===== src/rtl/baud_tick_generator_if.sv =====
// Control/status bundle between the baud tick generator and the UART engines.
// The master drives divisor programming and phase control; the generator returns the tick strobes.
interface baud_tick_if #(
    parameter int DIV_W  = 16,
    parameter int FRAC_W = 4,
    parameter int PH_W   = 4
);
    logic              en;
    logic [DIV_W-1:0]  div_int;
    logic [FRAC_W-1:0] div_frac;
    logic              div_load;
    logic              rx_restart;
    logic              rx_tick;
    logic              tx_tick;
    logic [PH_W-1:0]   os_phase;
    logic              div_err;

    modport master (
        output en, div_int, div_frac, div_load, rx_restart,
        input  rx_tick, tx_tick, os_phase, div_err
    );

    modport slave (
        input  en, div_int, div_frac, div_load, rx_restart,
        output rx_tick, tx_tick, os_phase, div_err
    );
endinterface


===== src/rtl/baud_tick_generator.sv =====
// Fractional-N baud tick generator: oversampled rx_tick and bit-rate tx_tick clock enables,
// with a shadow-buffered runtime divisor and start-bit re-phasing via rx_restart.
module baud_tick_generator #(
    parameter int CLK_FREQ    = 10_000_000,
    parameter int OVERSAMPLE  = 16,
    parameter int DIV_W       = 16,
    parameter int FRAC_W      = 4,
    parameter int DEFAULT_DIV = 65,
    localparam int PH_W       = $clog2(OVERSAMPLE)
) (
    input  logic          clk,
    input  logic          rst,
    baud_tick_if.slave    bus
);

    // Reject parameterisations the counter arithmetic cannot honour.
    if (OVERSAMPLE < 2 || DEFAULT_DIV < 2 || CLK_FREQ <= 0) begin : g_param_check
        $error("baud_tick_generator: illegal parameter set");
    end

    logic [DIV_W-1:0]  cnt_r;
    logic [FRAC_W-1:0] acc_r;
    logic [PH_W-1:0]   os_cnt_r;
    logic [DIV_W-1:0]  act_int_r;
    logic [FRAC_W-1:0] act_frac_r;
    logic [DIV_W-1:0]  sh_int_r;
    logic [FRAC_W-1:0] sh_frac_r;
    logic              pend_r;
    logic              rx_tick_r;
    logic              tx_tick_r;
    logic              div_err_r;

    logic [DIV_W-1:0]  sel_int_s;
    logic [FRAC_W-1:0] sel_frac_s;
    logic [DIV_W-1:0]  rs_int_s;
    logic [FRAC_W-1:0] rs_frac_s;
    logic [FRAC_W:0]   frac_sum_s;
    logic              load_ok_s;
    logic              boundary_s;
    logic              os_wrap_s;

    // Divisor selection for the period boundary and for a restart (which sees a same-cycle load).
    always_comb begin
        sel_int_s  = act_int_r;
        sel_frac_s = act_frac_r;
        rs_int_s   = act_int_r;
        rs_frac_s  = act_frac_r;
        load_ok_s  = bus.div_load && (bus.div_int >= DIV_W'(2));
        if (pend_r) begin
            sel_int_s  = sh_int_r;
            sel_frac_s = sh_frac_r;
        end else begin
            sel_int_s  = act_int_r;
            sel_frac_s = act_frac_r;
        end
        if (load_ok_s) begin
            rs_int_s  = bus.div_int;
            rs_frac_s = bus.div_frac;
        end else begin
            rs_int_s  = sel_int_s;
            rs_frac_s = sel_frac_s;
        end
        frac_sum_s = {1'b0, acc_r} + {1'b0, sel_frac_s};
        boundary_s = bus.en && (cnt_r == {DIV_W{1'b0}});
        os_wrap_s  = (os_cnt_r == PH_W'(OVERSAMPLE - 1));
    end

    // Period counter, fractional accumulator, oversample phase, divisor registers and strobes.
    always_ff @(posedge clk or negedge rst) begin
        if (!rst) begin
            cnt_r      <= DIV_W'(DEFAULT_DIV - 1);
            acc_r      <= {FRAC_W{1'b0}};
            os_cnt_r   <= {PH_W{1'b0}};
            act_int_r  <= DIV_W'(DEFAULT_DIV);
            act_frac_r <= {FRAC_W{1'b0}};
            sh_int_r   <= DIV_W'(DEFAULT_DIV);
            sh_frac_r  <= {FRAC_W{1'b0}};
            pend_r     <= 1'b0;
            rx_tick_r  <= 1'b0;
            tx_tick_r  <= 1'b0;
            div_err_r  <= 1'b0;
        end else begin
            if (bus.rx_restart) begin
                act_int_r  <= rs_int_s;
                act_frac_r <= rs_frac_s;
                pend_r     <= 1'b0;
                cnt_r      <= rs_int_s - DIV_W'(1);
                acc_r      <= {FRAC_W{1'b0}};
                os_cnt_r   <= {PH_W{1'b0}};
                rx_tick_r  <= 1'b0;
                tx_tick_r  <= 1'b0;
            end else if (boundary_s) begin
                // The accumulator carry stretches this period by one clock.
                cnt_r      <= sel_int_s - DIV_W'(1)
                              + {{(DIV_W-1){1'b0}}, frac_sum_s[FRAC_W]};
                acc_r      <= frac_sum_s[FRAC_W-1:0];
                act_int_r  <= sel_int_s;
                act_frac_r <= sel_frac_s;
                pend_r     <= 1'b0;
                rx_tick_r  <= 1'b1;
                tx_tick_r  <= os_wrap_s;
                os_cnt_r   <= os_wrap_s ? {PH_W{1'b0}} : (os_cnt_r + PH_W'(1));
            end else if (bus.en) begin
                cnt_r      <= cnt_r - DIV_W'(1);
                rx_tick_r  <= 1'b0;
                tx_tick_r  <= 1'b0;
            end else begin
                rx_tick_r  <= 1'b0;
                tx_tick_r  <= 1'b0;
            end

            if (load_ok_s) begin
                sh_int_r  <= bus.div_int;
                sh_frac_r <= bus.div_frac;
                pend_r    <= ~bus.rx_restart;
                div_err_r <= 1'b0;
            end else if (bus.div_load) begin
                div_err_r <= 1'b1;
            end else begin
                div_err_r <= div_err_r;
            end
        end
    end

    assign bus.rx_tick  = rx_tick_r;
    assign bus.tx_tick  = tx_tick_r;
    assign bus.os_phase = os_cnt_r;
    assign bus.div_err  = div_err_r;

endmodule


===== src/flat_wrapper.sv =====
// flat-port wrapper written by rule: the top's interface ports become plain ports
module baud_tick_generator_flat 
#(
    parameter int CLK_FREQ    = 10_000_000,
    parameter int OVERSAMPLE  = 16,
    parameter int DIV_W       = 16,
    parameter int FRAC_W      = 4,
    parameter int DEFAULT_DIV = 65,
    localparam int PH_W       = $clog2(OVERSAMPLE)
)
  (clk, rst, bus_en, bus_div_int, bus_div_frac, bus_div_load, bus_rx_restart, bus_rx_tick, bus_tx_tick, bus_os_phase, bus_div_err);
  baud_tick_if #(.DIV_W(DIV_W), .FRAC_W(FRAC_W)) bus_i ();
  input  logic clk;
  input  logic rst;
  input wire logic [$bits(bus_i.en)-1:0] bus_en;
  input wire logic [$bits(bus_i.div_int)-1:0] bus_div_int;
  input wire logic [$bits(bus_i.div_frac)-1:0] bus_div_frac;
  input wire logic [$bits(bus_i.div_load)-1:0] bus_div_load;
  input wire logic [$bits(bus_i.rx_restart)-1:0] bus_rx_restart;
  output wire logic [$bits(bus_i.rx_tick)-1:0] bus_rx_tick;
  output wire logic [$bits(bus_i.tx_tick)-1:0] bus_tx_tick;
  output wire logic [$bits(bus_i.os_phase)-1:0] bus_os_phase;
  output wire logic [$bits(bus_i.div_err)-1:0] bus_div_err;
  assign bus_i.en = bus_en;
  assign bus_i.div_int = bus_div_int;
  assign bus_i.div_frac = bus_div_frac;
  assign bus_i.div_load = bus_div_load;
  assign bus_i.rx_restart = bus_rx_restart;
  assign bus_rx_tick = bus_i.rx_tick;
  assign bus_tx_tick = bus_i.tx_tick;
  assign bus_os_phase = bus_i.os_phase;
  assign bus_div_err = bus_i.div_err;
  baud_tick_generator #(.CLK_FREQ(CLK_FREQ), .OVERSAMPLE(OVERSAMPLE), .DIV_W(DIV_W), .FRAC_W(FRAC_W), .DEFAULT_DIV(DEFAULT_DIV)) u_core (.clk(clk), .rst(rst), .bus(bus_i));
endmodule

===== config.mk =====
export PLATFORM = asap7
export DESIGN_NAME = baud_tick_generator_flat
export DESIGN_NICKNAME = d
export VERILOG_FILES = /design/src/rtl/baud_tick_generator_if.sv /design/src/rtl/baud_tick_generator.sv /design/src/flat_wrapper.sv
export SDC_FILE = /design/constraint.sdc
export NUM_CORES = 1
export LEC_CHECK = 0
export BUFFER_PORTS_ARGS = -buffer_cell BUFx2_ASAP7_75t_R
export CORE_UTILIZATION = 62
export CORNER = TC
export CTS_CLUSTER_SIZE = 28
export DETAILED_ROUTE_END_ITERATION = 10
export PLACE_DENSITY_LB_ADDON = 0.15
export SLEW_MARGIN = 20
export SYNTH_ARGS = -nofsm -noshare
export SYNTH_HDL_FRONTEND = slang
export SYNTH_SLANG_ARGS = --single-unit

===== constraint.sdc =====
# times in ps, capacitances in fF
create_clock -name clk -period 535 [get_ports clk]
set_input_delay 53.5 -clock clk [delete_from_list [all_inputs] [get_ports clk]]
set_output_delay 53.5 -clock clk [all_outputs]
set_load 1 [all_outputs]

# ---- Word-level counts from Yosys, hierarchy flattened
# Index checks and enable logic that the tools add are counted.
dict set report totals {
  reg_bits 68
  in_bits 25
  output_inout_bits 7
  elab_cells 52
}
dict set report classes {
  add_sub_neg 6
  order_cmp 1
  n_eq_ne 1
  n_mux 25
  n_bitwise 1
  reduce_logical 7
}
# cell n
set op_table {}
lappend op_table {{$mux 16} 7}
lappend op_table {{$sub 16x1->16 const B} 3}
lappend op_table {{$mux 4} 9}
lappend op_table {{$add 16x1->16} 1}
lappend op_table {{$ge 16x2->1 const B} 1}
lappend op_table {{$logic_not 16->1} 1}
lappend op_table {{$mux 1} 9}
lappend op_table {{$reduce_bool 3->1} 2}
lappend op_table {{$add 4x4->5} 1}
lappend op_table {{$add 4x1->4 const B} 1}
lappend op_table {{$eq 4x4->1 const B} 1}
lappend op_table {{$reduce_bool 2->1} 2}
lappend op_table {{$logic_and 1x1->1} 2}
lappend op_table {{$not 1->1} 1}

# ---- Logic depth before layout (Yosys ltp)
# Gate-level depths: netlist of the first run.
dict set report depth {
  depth_word 5
  ltp_mapped 14
  mapped_depth_nobuf 11
}

# ---- Least setup slack after synthesis of the first run
# No wires, ideal clock.
dict set report synth_timing {
  path_type {register -> register}
  start {register u_core.pend_r}
  end {register u_core.cnt_r[14]}
  setup_ps 8.6
  arrival_ps 440.7
  t_required_ps 526.4
  slack_ps 85.6
  stages_incl_launch_ff 14
  path_buffers 2
  synth_period_minus_slack_ps 449.4
  path_cell_list {DFFASRHQNx1 -> INVx2 -> BUFx6f -> BUFx3 -> AO21x1 -> OR2x2 -> FAx1 -> INVx1 -> MAJx2 -> OA211x2 -> AND5x2 -> XNOR2x2 -> OA211x2 -> AO221x2}
}
dict set report synth_between {
  elab_chain_len 5
  elab_cells_between_ends 9
  classes_between {4 x add/sub; 5 x mux}
}
# item line_no
set synth_rtl {}
lappend synth_rtl {{start: declaration} baud_tick_generator.sv:28} ;# logic pend_r;
lappend synth_rtl {{start signal: assignment} baud_tick_generator.sv:115} ;# pend_r <= ~bus.rx_restart;
lappend synth_rtl {{$mux 16 or $mux 4 (tied branches)} baud_tick_generator.sv:49} ;# if (pend_r) begin
lappend synth_rtl {{$sub 16x1->16 or $add 4x4->5 (tied branches)} {baud_tick_generator.sv:94, baud_tick_generator.sv:63}}
lappend synth_rtl {{$add 16x1->16} baud_tick_generator.sv:95} ;# + {{(DIV_W-1){1'b0}}, frac_sum_s[FRAC_W]};
lappend synth_rtl {{$mux 16} baud_tick_generator.sv:92} ;# end else if (boundary_s) begin
lappend synth_rtl {{$mux 16 *} baud_tick_generator.sv:83} ;# if (bus.rx_restart) begin
lappend synth_rtl {{end signal: assignment} baud_tick_generator.sv:87} ;# cnt_r <= rs_int_s - DIV_W'(1);
lappend synth_rtl {{end signal: assignment} baud_tick_generator.sv:94} ;# cnt_r <= sel_int_s - DIV_W'(1)
lappend synth_rtl {{end signal: assignment} baud_tick_generator.sv:104} ;# cnt_r <= cnt_r - DIV_W'(1);
lappend synth_rtl {{end: declaration} baud_tick_generator.sv:21} ;# logic [DIV_W-1:0] cnt_r;
# Mark *: on every way between the ends. The rest lies on a longest branch, timed or not.
# A chain may end at the register's enable or synchronous reset.

# ---- Worst setup path after layout of the first run
# Ends and elaborated chain as after synthesis.

==> results.md, run 1 <==
* Status: complete, no violations
* Vias in the first global route at 4699
* Mapped cell area at 71.68 um2
* CP arrival at 500 ps
* Starting DRC count in detailed routing at 172
* Reg-to-reg slack, setup at 91 ps
* CTS max path bufs at 2
* RR Endpoint: u_core.cnt_r[14]
* Min-delay worst type: in2reg
* Layout cell share with drive strength beyond 1 at 34.58%
* CTS H-tree lvls at 3
* Syn_area_per_cell at 0.1373 um2
* N_diodes at 0
* Final WL at 1443 um
* Later-pin clock latency in the skew report at 63 ps
* Root Buffer: BUFx4
* # IOs at 32
* Worst r2r path cells at 11
* Register area share after synthesis at 35.96%
* Hold slack at 11.36 ps
* Die Span X at 12.75 um
* Setup TNS at 0 ps
* Pin count of the biggest net entering global routing at 48
* Maximum vdd drop at 2719 uV
* Ys async rst share at 100.0%
* Setup bufs post-CTS at 0
* Minimum clock period at 443.5 ps
* Core ar. at 112.6 um2
* Worst Setup Start Kind: flip-flop
* Initial Util at 63.66%
* Power Dens Cells at 4955 nW/um2
* Final Hold Viols at 0
* R2r startpoint: u_core.pend_r
* Cell leakage power at 53.46 nW
* Top-area cell type share of the netlist area at 35.96%
* First-pass GRT wire length at 2313 um
* Detailed Place HPWL at 1079 um
* Final setup fails at 0
* Fin cells at 691
* FMAX at 2.255 GHz
* Top cells by area, synth: DFFASRHQNx1 (36%), AND2x2 (7.6%), AO21x1 (6.1%)
* Number of fillers in the final layout at 592
* Max FO, Critical Path at 9
* Vert. Die Dim at 12.75 um
* PortBufs at 31
* WS Path Type: reg2reg
* Crit share post-route at 82.90%
* Crit end category: flip-flop
* Yosys Warn Count at 1
* CP endpoint: u_core.cnt_r[14]
* Nets at 635
* Ys flop type: DFFASRHQNx1
* PostCTS Resize Cnt at 0
* Placed Area at 77.33 um2
* Least-Margin Pin Slew at 221.6 ps
* Post-DR vias/cell at 7.411
* Area growth syn-to-layout at 10.50%
* M3 wire len at 705 um
* Wire length on M4 at 197 um
* Standard-cell rows at 39
* # Max-Cap Violations at 0
* Final GP Congestion at 0.5492
* GRT Overall Usage at 10.98%
* CTS tree: done
* Detail Route Antenna Nets at 0
* DRT Pass-1 Iters at 4
* Die area at 162.6 um2
* Headroom to the max-slew limit at 30.74%
* Grt ovf at 0
* Hold buffer count at cts at 0
* Sink Count at 68
* Mapped Cells at 522
* Worst Setup SP: u_core.pend_r
* Number of distinct library cells after synthesis at 36
* CP required at 592 ps
* Max-slew violation count at 0
* Clk pin slew, worst setup/hold paths at 24 ps
* CTS buffer count at 9
* Via Count at 5121
* Residual DRC at 0
* Skew final at 3.917 ps
* Final Cell Area at 79.20 um2
* Dpl cells at 675
* RSZ-0062 raised after global routing: no
* Area leader, netlist: DFFASRHQNx1
* Commonest non-fill, non-tap cells in the layout: DFFASRHQNx1 (68), TIEHIx1 (68), AND2x2 (62)
* Wire length per cell at 2.088 um
* DRT M2 WL at 513 um
* Number of register bits inferred by synthesis at 68
==> power breakdown <==
part           switching (W)  leakage [nW]  internal (W)
logic              0.0000649          39.3     0.0000609
clock network      0.0000570          2.38     0.0000571
registers          0.0000161          11.8      0.000136
==> state kept, by name (all words and copies together) (netlist names) <==
| signal | flops |
|---|---|
| u_core.act_int_r | 16 |
| u_core.cnt_r | 16 |
| u_core.sh_int_r | 16 |
| u_core.acc_r | 4 |
| u_core.act_frac_r | 4 |
| u_core.bus.os_phase | 4 |
| u_core.sh_frac_r | 4 |
| u_core.bus.div_err | 1 |
| u_core.bus.rx_tick | 1 |
| u_core.bus.tx_tick | 1 |
| u_core.pend_r | 1 |
==> cell usage after synthesis, types with 3 or more instances <==
cell type,number
AND2x2,62
XNOR2x2,26
AND3x1,34
NOR2x1,11
AO221x1,7
OR3x1,12
OR4x1,6
AOI21x1,30
AO22x1,3
OR2x2,3
OA211x2,15
XNOR2x1,4
XOR2x2,4
AND5x2,5
AO21x1,50
BUFx2,22
INVx1,29
AND4x1,10
OA21x2,35
DFFASRHQNx1,68
NAND2x1,41
OAI21x1,20
BUFx3,6
AND5x1,3
==> critical path, stage by stage, from the launching register on <==
cell and delay (ps):
DFFASRHQNx1 74, INVx2 29, AO21x1 36, OR2x2 27, FAx1 16, INVx1 25
MAJx2 37, OA211x2 38, AND5x2 48, XNOR2x2 37, OA211x2 30, AO221x2 36
==> per-layer routing <==
layer	vias to the layer above	part of all wire (%)	GRT usage, %
M5	0	1.9	2.634
M2	2804	36	27.67
M1	1912	-	-
M3	375	49	21.38
M4	30	14	2.356
M7	-	0	0
M6	0	0	0
==> stage by stage <==
stage	power (W)	setup slack, ps	utilization [%]
after CTS	0.0003926	91.50	70.34
after floorplan	0.0002623	85.64	-
after global placement	0.0002788	96.13	68.69
final	0.0003924	91.48	70.34
after global routing	0.0004045	79.89	70.34
after detailed placement	0.0002807	88.51	68.69
==> logic make-up after synthesis <==
kind of cell             Yosys count  share of synthesized area [%]
adder cells (fa/ha/maj)            3                         0.7526
flip-flops                        68                          35.96
buffers and inverters             60                          5.228
XOR/XNOR                          34                          7.689
other                              1                        0.06103
AO/OA/AOI/OAI                    166                          24.96
AND/OR/NAND/NOR                  190                          25.35
==> final cells by class <==
cell class | count | area [um2] | area share, %
Tie cell | 68 | 2.974 | 3.756
Clock inverter | 4 | 0.3353 | 0.4234
Tap cell | 78 | 2.274 | 2.872
Timing Repair Buffer | 38 | 2.872 | 3.627
Inverter | 30 | 1.327 | 1.675
Clock buffer | 12 | 1.531 | 1.933
Multi-Input combinational cell | 393 | 42.11 | 53.17
Sequential cell | 68 | 25.78 | 32.55
==> worst min-delay path by stage <==
stage                              from                  end  slack (ps)  cells after the start
CTS                     bus_div_frac[1]  u_core.sh_frac_r[1]          10                      2
global route            bus_div_frac[1]  u_core.sh_frac_r[1]           7                      2
floorplan                           rst  u_core.act_int_r[0]          27                      0
global placement    u_core.sh_int_r[10]  u_core.sh_int_r[10]          56                      1
detailed placement   u_core.sh_int_r[9]   u_core.sh_int_r[9]          57                      1
finish                  bus_div_frac[1]  u_core.sh_frac_r[1]          11                      2
Note: power is estimated with default switching activity, not from simulation.
==> run 2, diff against run 1 <==
--- a/config.mk
+++ b/config.mk
@@ -5,6 +5,7 @@
 export SDC_FILE = /design/constraint.sdc
 export NUM_CORES = 1
 export LEC_CHECK = 0
+export ABC_AREA = 1
 export BUFFER_PORTS_ARGS = -buffer_cell BUFx2_ASAP7_75t_R
 export CORE_UTILIZATION = 62
 export CORNER = TC
==> constraint.sdc (replaced) <==
# times in ps, capacitances in fF
create_clock -name clk -period 450 [get_ports clk]
set_input_delay 45 -clock clk [delete_from_list [all_inputs] [get_ports clk]]
set_output_delay 45 -clock clk [all_outputs]
set_load 1 [all_outputs]
==> run 2 against run 1 <==
Against the previous run: power rose by 31%; worst setup slack lost 78 ps; sequential cell count unchanged; via count grew 11%; routed wire length is 9.8% higher; sequential power increased by 16%; register-to-register slack worse by 78 ps; critical endpoint is now u_core.cnt_r[4]; highest routed layer unchanged.
==> results.md, run 2 <==
* Minimum clock period at 436.3 ps
* Most common cell in the netlist: NAND2x1
* CP arrival at 483 ps
* Post-synthesis adder-cell area fraction at 0.5162%
* Root Buffer: BUFx4
* Die area at 176.7 um2
* Area growth syn-to-layout at 12.68%
* Final Hold Viols at 0
* Reg-to-reg slack, setup at 14 ps
* Headroom to the max-slew limit at 37.23%
* CTS H-tree lvls at 3
* Detailed Place HPWL at 1230 um
* PortBufs at 31
* Power Dens Cells at 5770 nW/um2
* # IOs at 32
* Sink Count at 68
* Via Count at 5706
* Largest family of logic cells by synthesized area: simple AND/OR/NAND/NOR gates
* Max-slew violation count at 0
* Mapped Cells at 627
* RSZ-0062 raised after global routing: yes
* Complex-gate fraction of the synthesized area at 23.91%
* GRT Overall Usage at 11.33%
* CP endpoint: u_core.cnt_r[4]
* Worst r2r path cells at 15
* Vert. Die Dim at 13.29 um
* Mapped cell area at 79.08 um2
* Worst Setup Start Kind: flip-flop
* Detail Route Antenna Nets at 0
* Syn_area_per_cell at 0.1261 um2
* RR Endpoint: u_core.cnt_r[4]
* M4 usage at 1.835%
* Least-Margin Pin Slew at 200.9 ps
* Final WL at 1585 um
* WS Path Type: reg2reg
* # Max-Cap Violations at 0
* Core ar. at 124.3 um2
* XOR/XNOR Fraction of Synth Area at 3.060%
* DRT Pass-1 Iters at 3
* Vias in the first global route at 5326
* Placed Area at 86.77 um2
* Skew final at 4.441 ps
* CTS tree: done
* Maximum vdd drop at 4042 uV
* Final setup fails at 0
* Crit share post-route at 96.94%
* CTS buffer count at 9
* Die Span X at 13.29 um
* Register area share after synthesis at 32.60%
* CP max stage delay at 69 ps
* CTS max path bufs at 2
* Max FO, Critical Path at 4
* R2r startpoint: u_core.pend_r
* Standard-cell rows at 41
* GR Util M2 at 26.80%
* Wire length per cell at 1.919 um
* Commonest non-fill, non-tap cells in the layout: NAND2x1 (85), INVx1 (79), NOR2x1 (72)
* Initial Util at 63.60%
* N_diodes at 0
* Cell leakage power at 58.95 nW
* Area leader, netlist: DFFASRHQNx1
* Crit end category: flip-flop
* Layout cell share with drive strength beyond 1 at 25.13%
* Min-delay worst type: in2reg
* Leading cell type in the layout, fill and taps excluded: NAND2x1
* Routing usage on M3 at 23.36%
* Core Util, Final at 71.67%
* Yosys Warn Count at 1
* Starting DRC count in detailed routing at 109
* Hold slack at 4.775 ps
* Most instantiated cells after synthesis: NAND2x1 (87), INVx1 (80), NOR2x1 (73)
* Nets at 766
* Final Cell Area at 89.11 um2
* Slowest cell on the critical path: DFFASRHQNx1
* CP required at 497 ps
* Regs by FF count: u_core.act_int_r (16), u_core.cnt_r (16), u_core.sh_int_r (16)
* Ys flop type: DFFASRHQNx1
* Ys async rst share at 100.0%
* FMAX at 2.292 GHz
* First-pass GRT wire length at 2566 um
* Clk pin slew, worst setup/hold paths at 24 ps
* Number of register bits inferred by synthesis at 68
* Post-DR vias/cell at 6.908
* Worst Setup SP: u_core.pend_r
* Status: complete, no violations
* Worst-path cell chain: BUFx3, OA21x2, OR2x2, FAx1, INVx1, NOR2x1, AO21x1, AOI21x1, OAI21x1, INVx2, NAND2x2, NOR2x1, XOR2x2, OA21x2, OR3x1
* Pin count of the biggest net entering global routing at 44
* Top-area cell type share of the netlist area at 32.60%
* Busiest grt layer: M2
* Number of distinct library cells after synthesis at 41
* Final GP Congestion at 0.5919
* Grt ovf at 0
* Residual DRC at 0
* Later-pin clock latency in the skew report at 65 ps
* Setup TNS at 0 ps
* Top cells by area, synth: DFFASRHQNx1 (33%), NAND2x1 (9.6%), NOR2x1 (8.1%)
* Synthesized-area fraction occupied by and/or/nand/nor cells at 32.45%
-- run 2: changes by cell type after synthesis, sizes merged, moves of 10 or more --
cell | before | now
AND2 | 62 | 32
XOR2 | 4 | 14
OA211 | 15 | 4
BUF | 30 | 20
XNOR2 | 30 | 1
AND3 | 34 | 13
OAI21 | 20 | 44
OA21 | 35 | 23
INV | 30 | 88
NAND2 | 42 | 100
NOR2 | 11 | 81
AO22 | 3 | 14
-- run 2: final cells by class --
cell class                 count  area (um2)
multi-input combinational    450       47.68
fill                         662       35.23
sequential                    68       25.78
timing repair buffer          54       4.447
inverter                      88       4.010
tie                           68       2.974
tap                           82       2.391
clock buffer                  12       1.473
clock inverter                 4      0.3645
-- run 2: cells by family after synthesis --
logic type	after synthesis
compound gates	172
xor+xnor	15
buf+inv	108
other cells	1
fa+ha+maj	2
simple gates	261
flops	68
-- run 2: where the power goes --
group	switching (W)	internal [W]	leakage, nW
logic	0.000120	0.0000815	45.3
clock network	0.0000707	0.0000646	2.29
registers	0.0000178	0.000159	11.4
total	0.000209	0.000305	59.0
-- run 2: stage by stage --
stage	instances	total power, W	worst slack [ps]
2_1_floorplan	694	0.0003514	-13.47
3_3_place_gp	805	0.0003758	18.44
3_5_place_dp	805	0.0003789	8.712
4_1_cts	825	0.0005121	2.554
5_1_grt	826	0.0005321	-3.086
6_report	826	0.0005142	13.75
-- run 2: critical path, delay by kind of cell (launching register included) --
kind / cells / cell delay, ps
AO/OA/AOI/OAI: 5 / 111
XOR/XNOR: 1 / 37
adder cells (fa/ha/maj): 1 / 33
buffers and inverters: 3 / 73
flip-flops: 1 / 69
AND/OR/NAND/NOR: 5 / 93
-- run 2: worst min path at each step --
stage,startpoint,endpoint,cells past startpoint
after global routing,bus_div_int[13],u_core.sh_int_r[13],3
final,bus_div_int[13],u_core.sh_int_r[13],3
after detailed placement,u_core.sh_int_r[12],u_core.sh_int_r[12],1
after global placement,u_core.sh_int_r[12],u_core.sh_int_r[12],1
after CTS,bus_div_int[13],u_core.sh_int_r[13],3
after floorplan,rst,u_core.act_int_r[0],0
-- run 2: what timing repair did --
action                     in CTS  in global routing
resized for setup               0                  3
hold buffers                    4                  0
setup buffers                   0                  1
hold endpoints to repair        4                  0
setup endpoints to repair       0                  7
-- run 2: metal layers --
metal | up-vias | routed length (um)
M3 | 367 | 803
M4 | 38 | 151
M2 | 3123 | 590
M5 | 0 | 40
M1 | 2178 | -
M7 | - | 0
M6 | 0 | 0
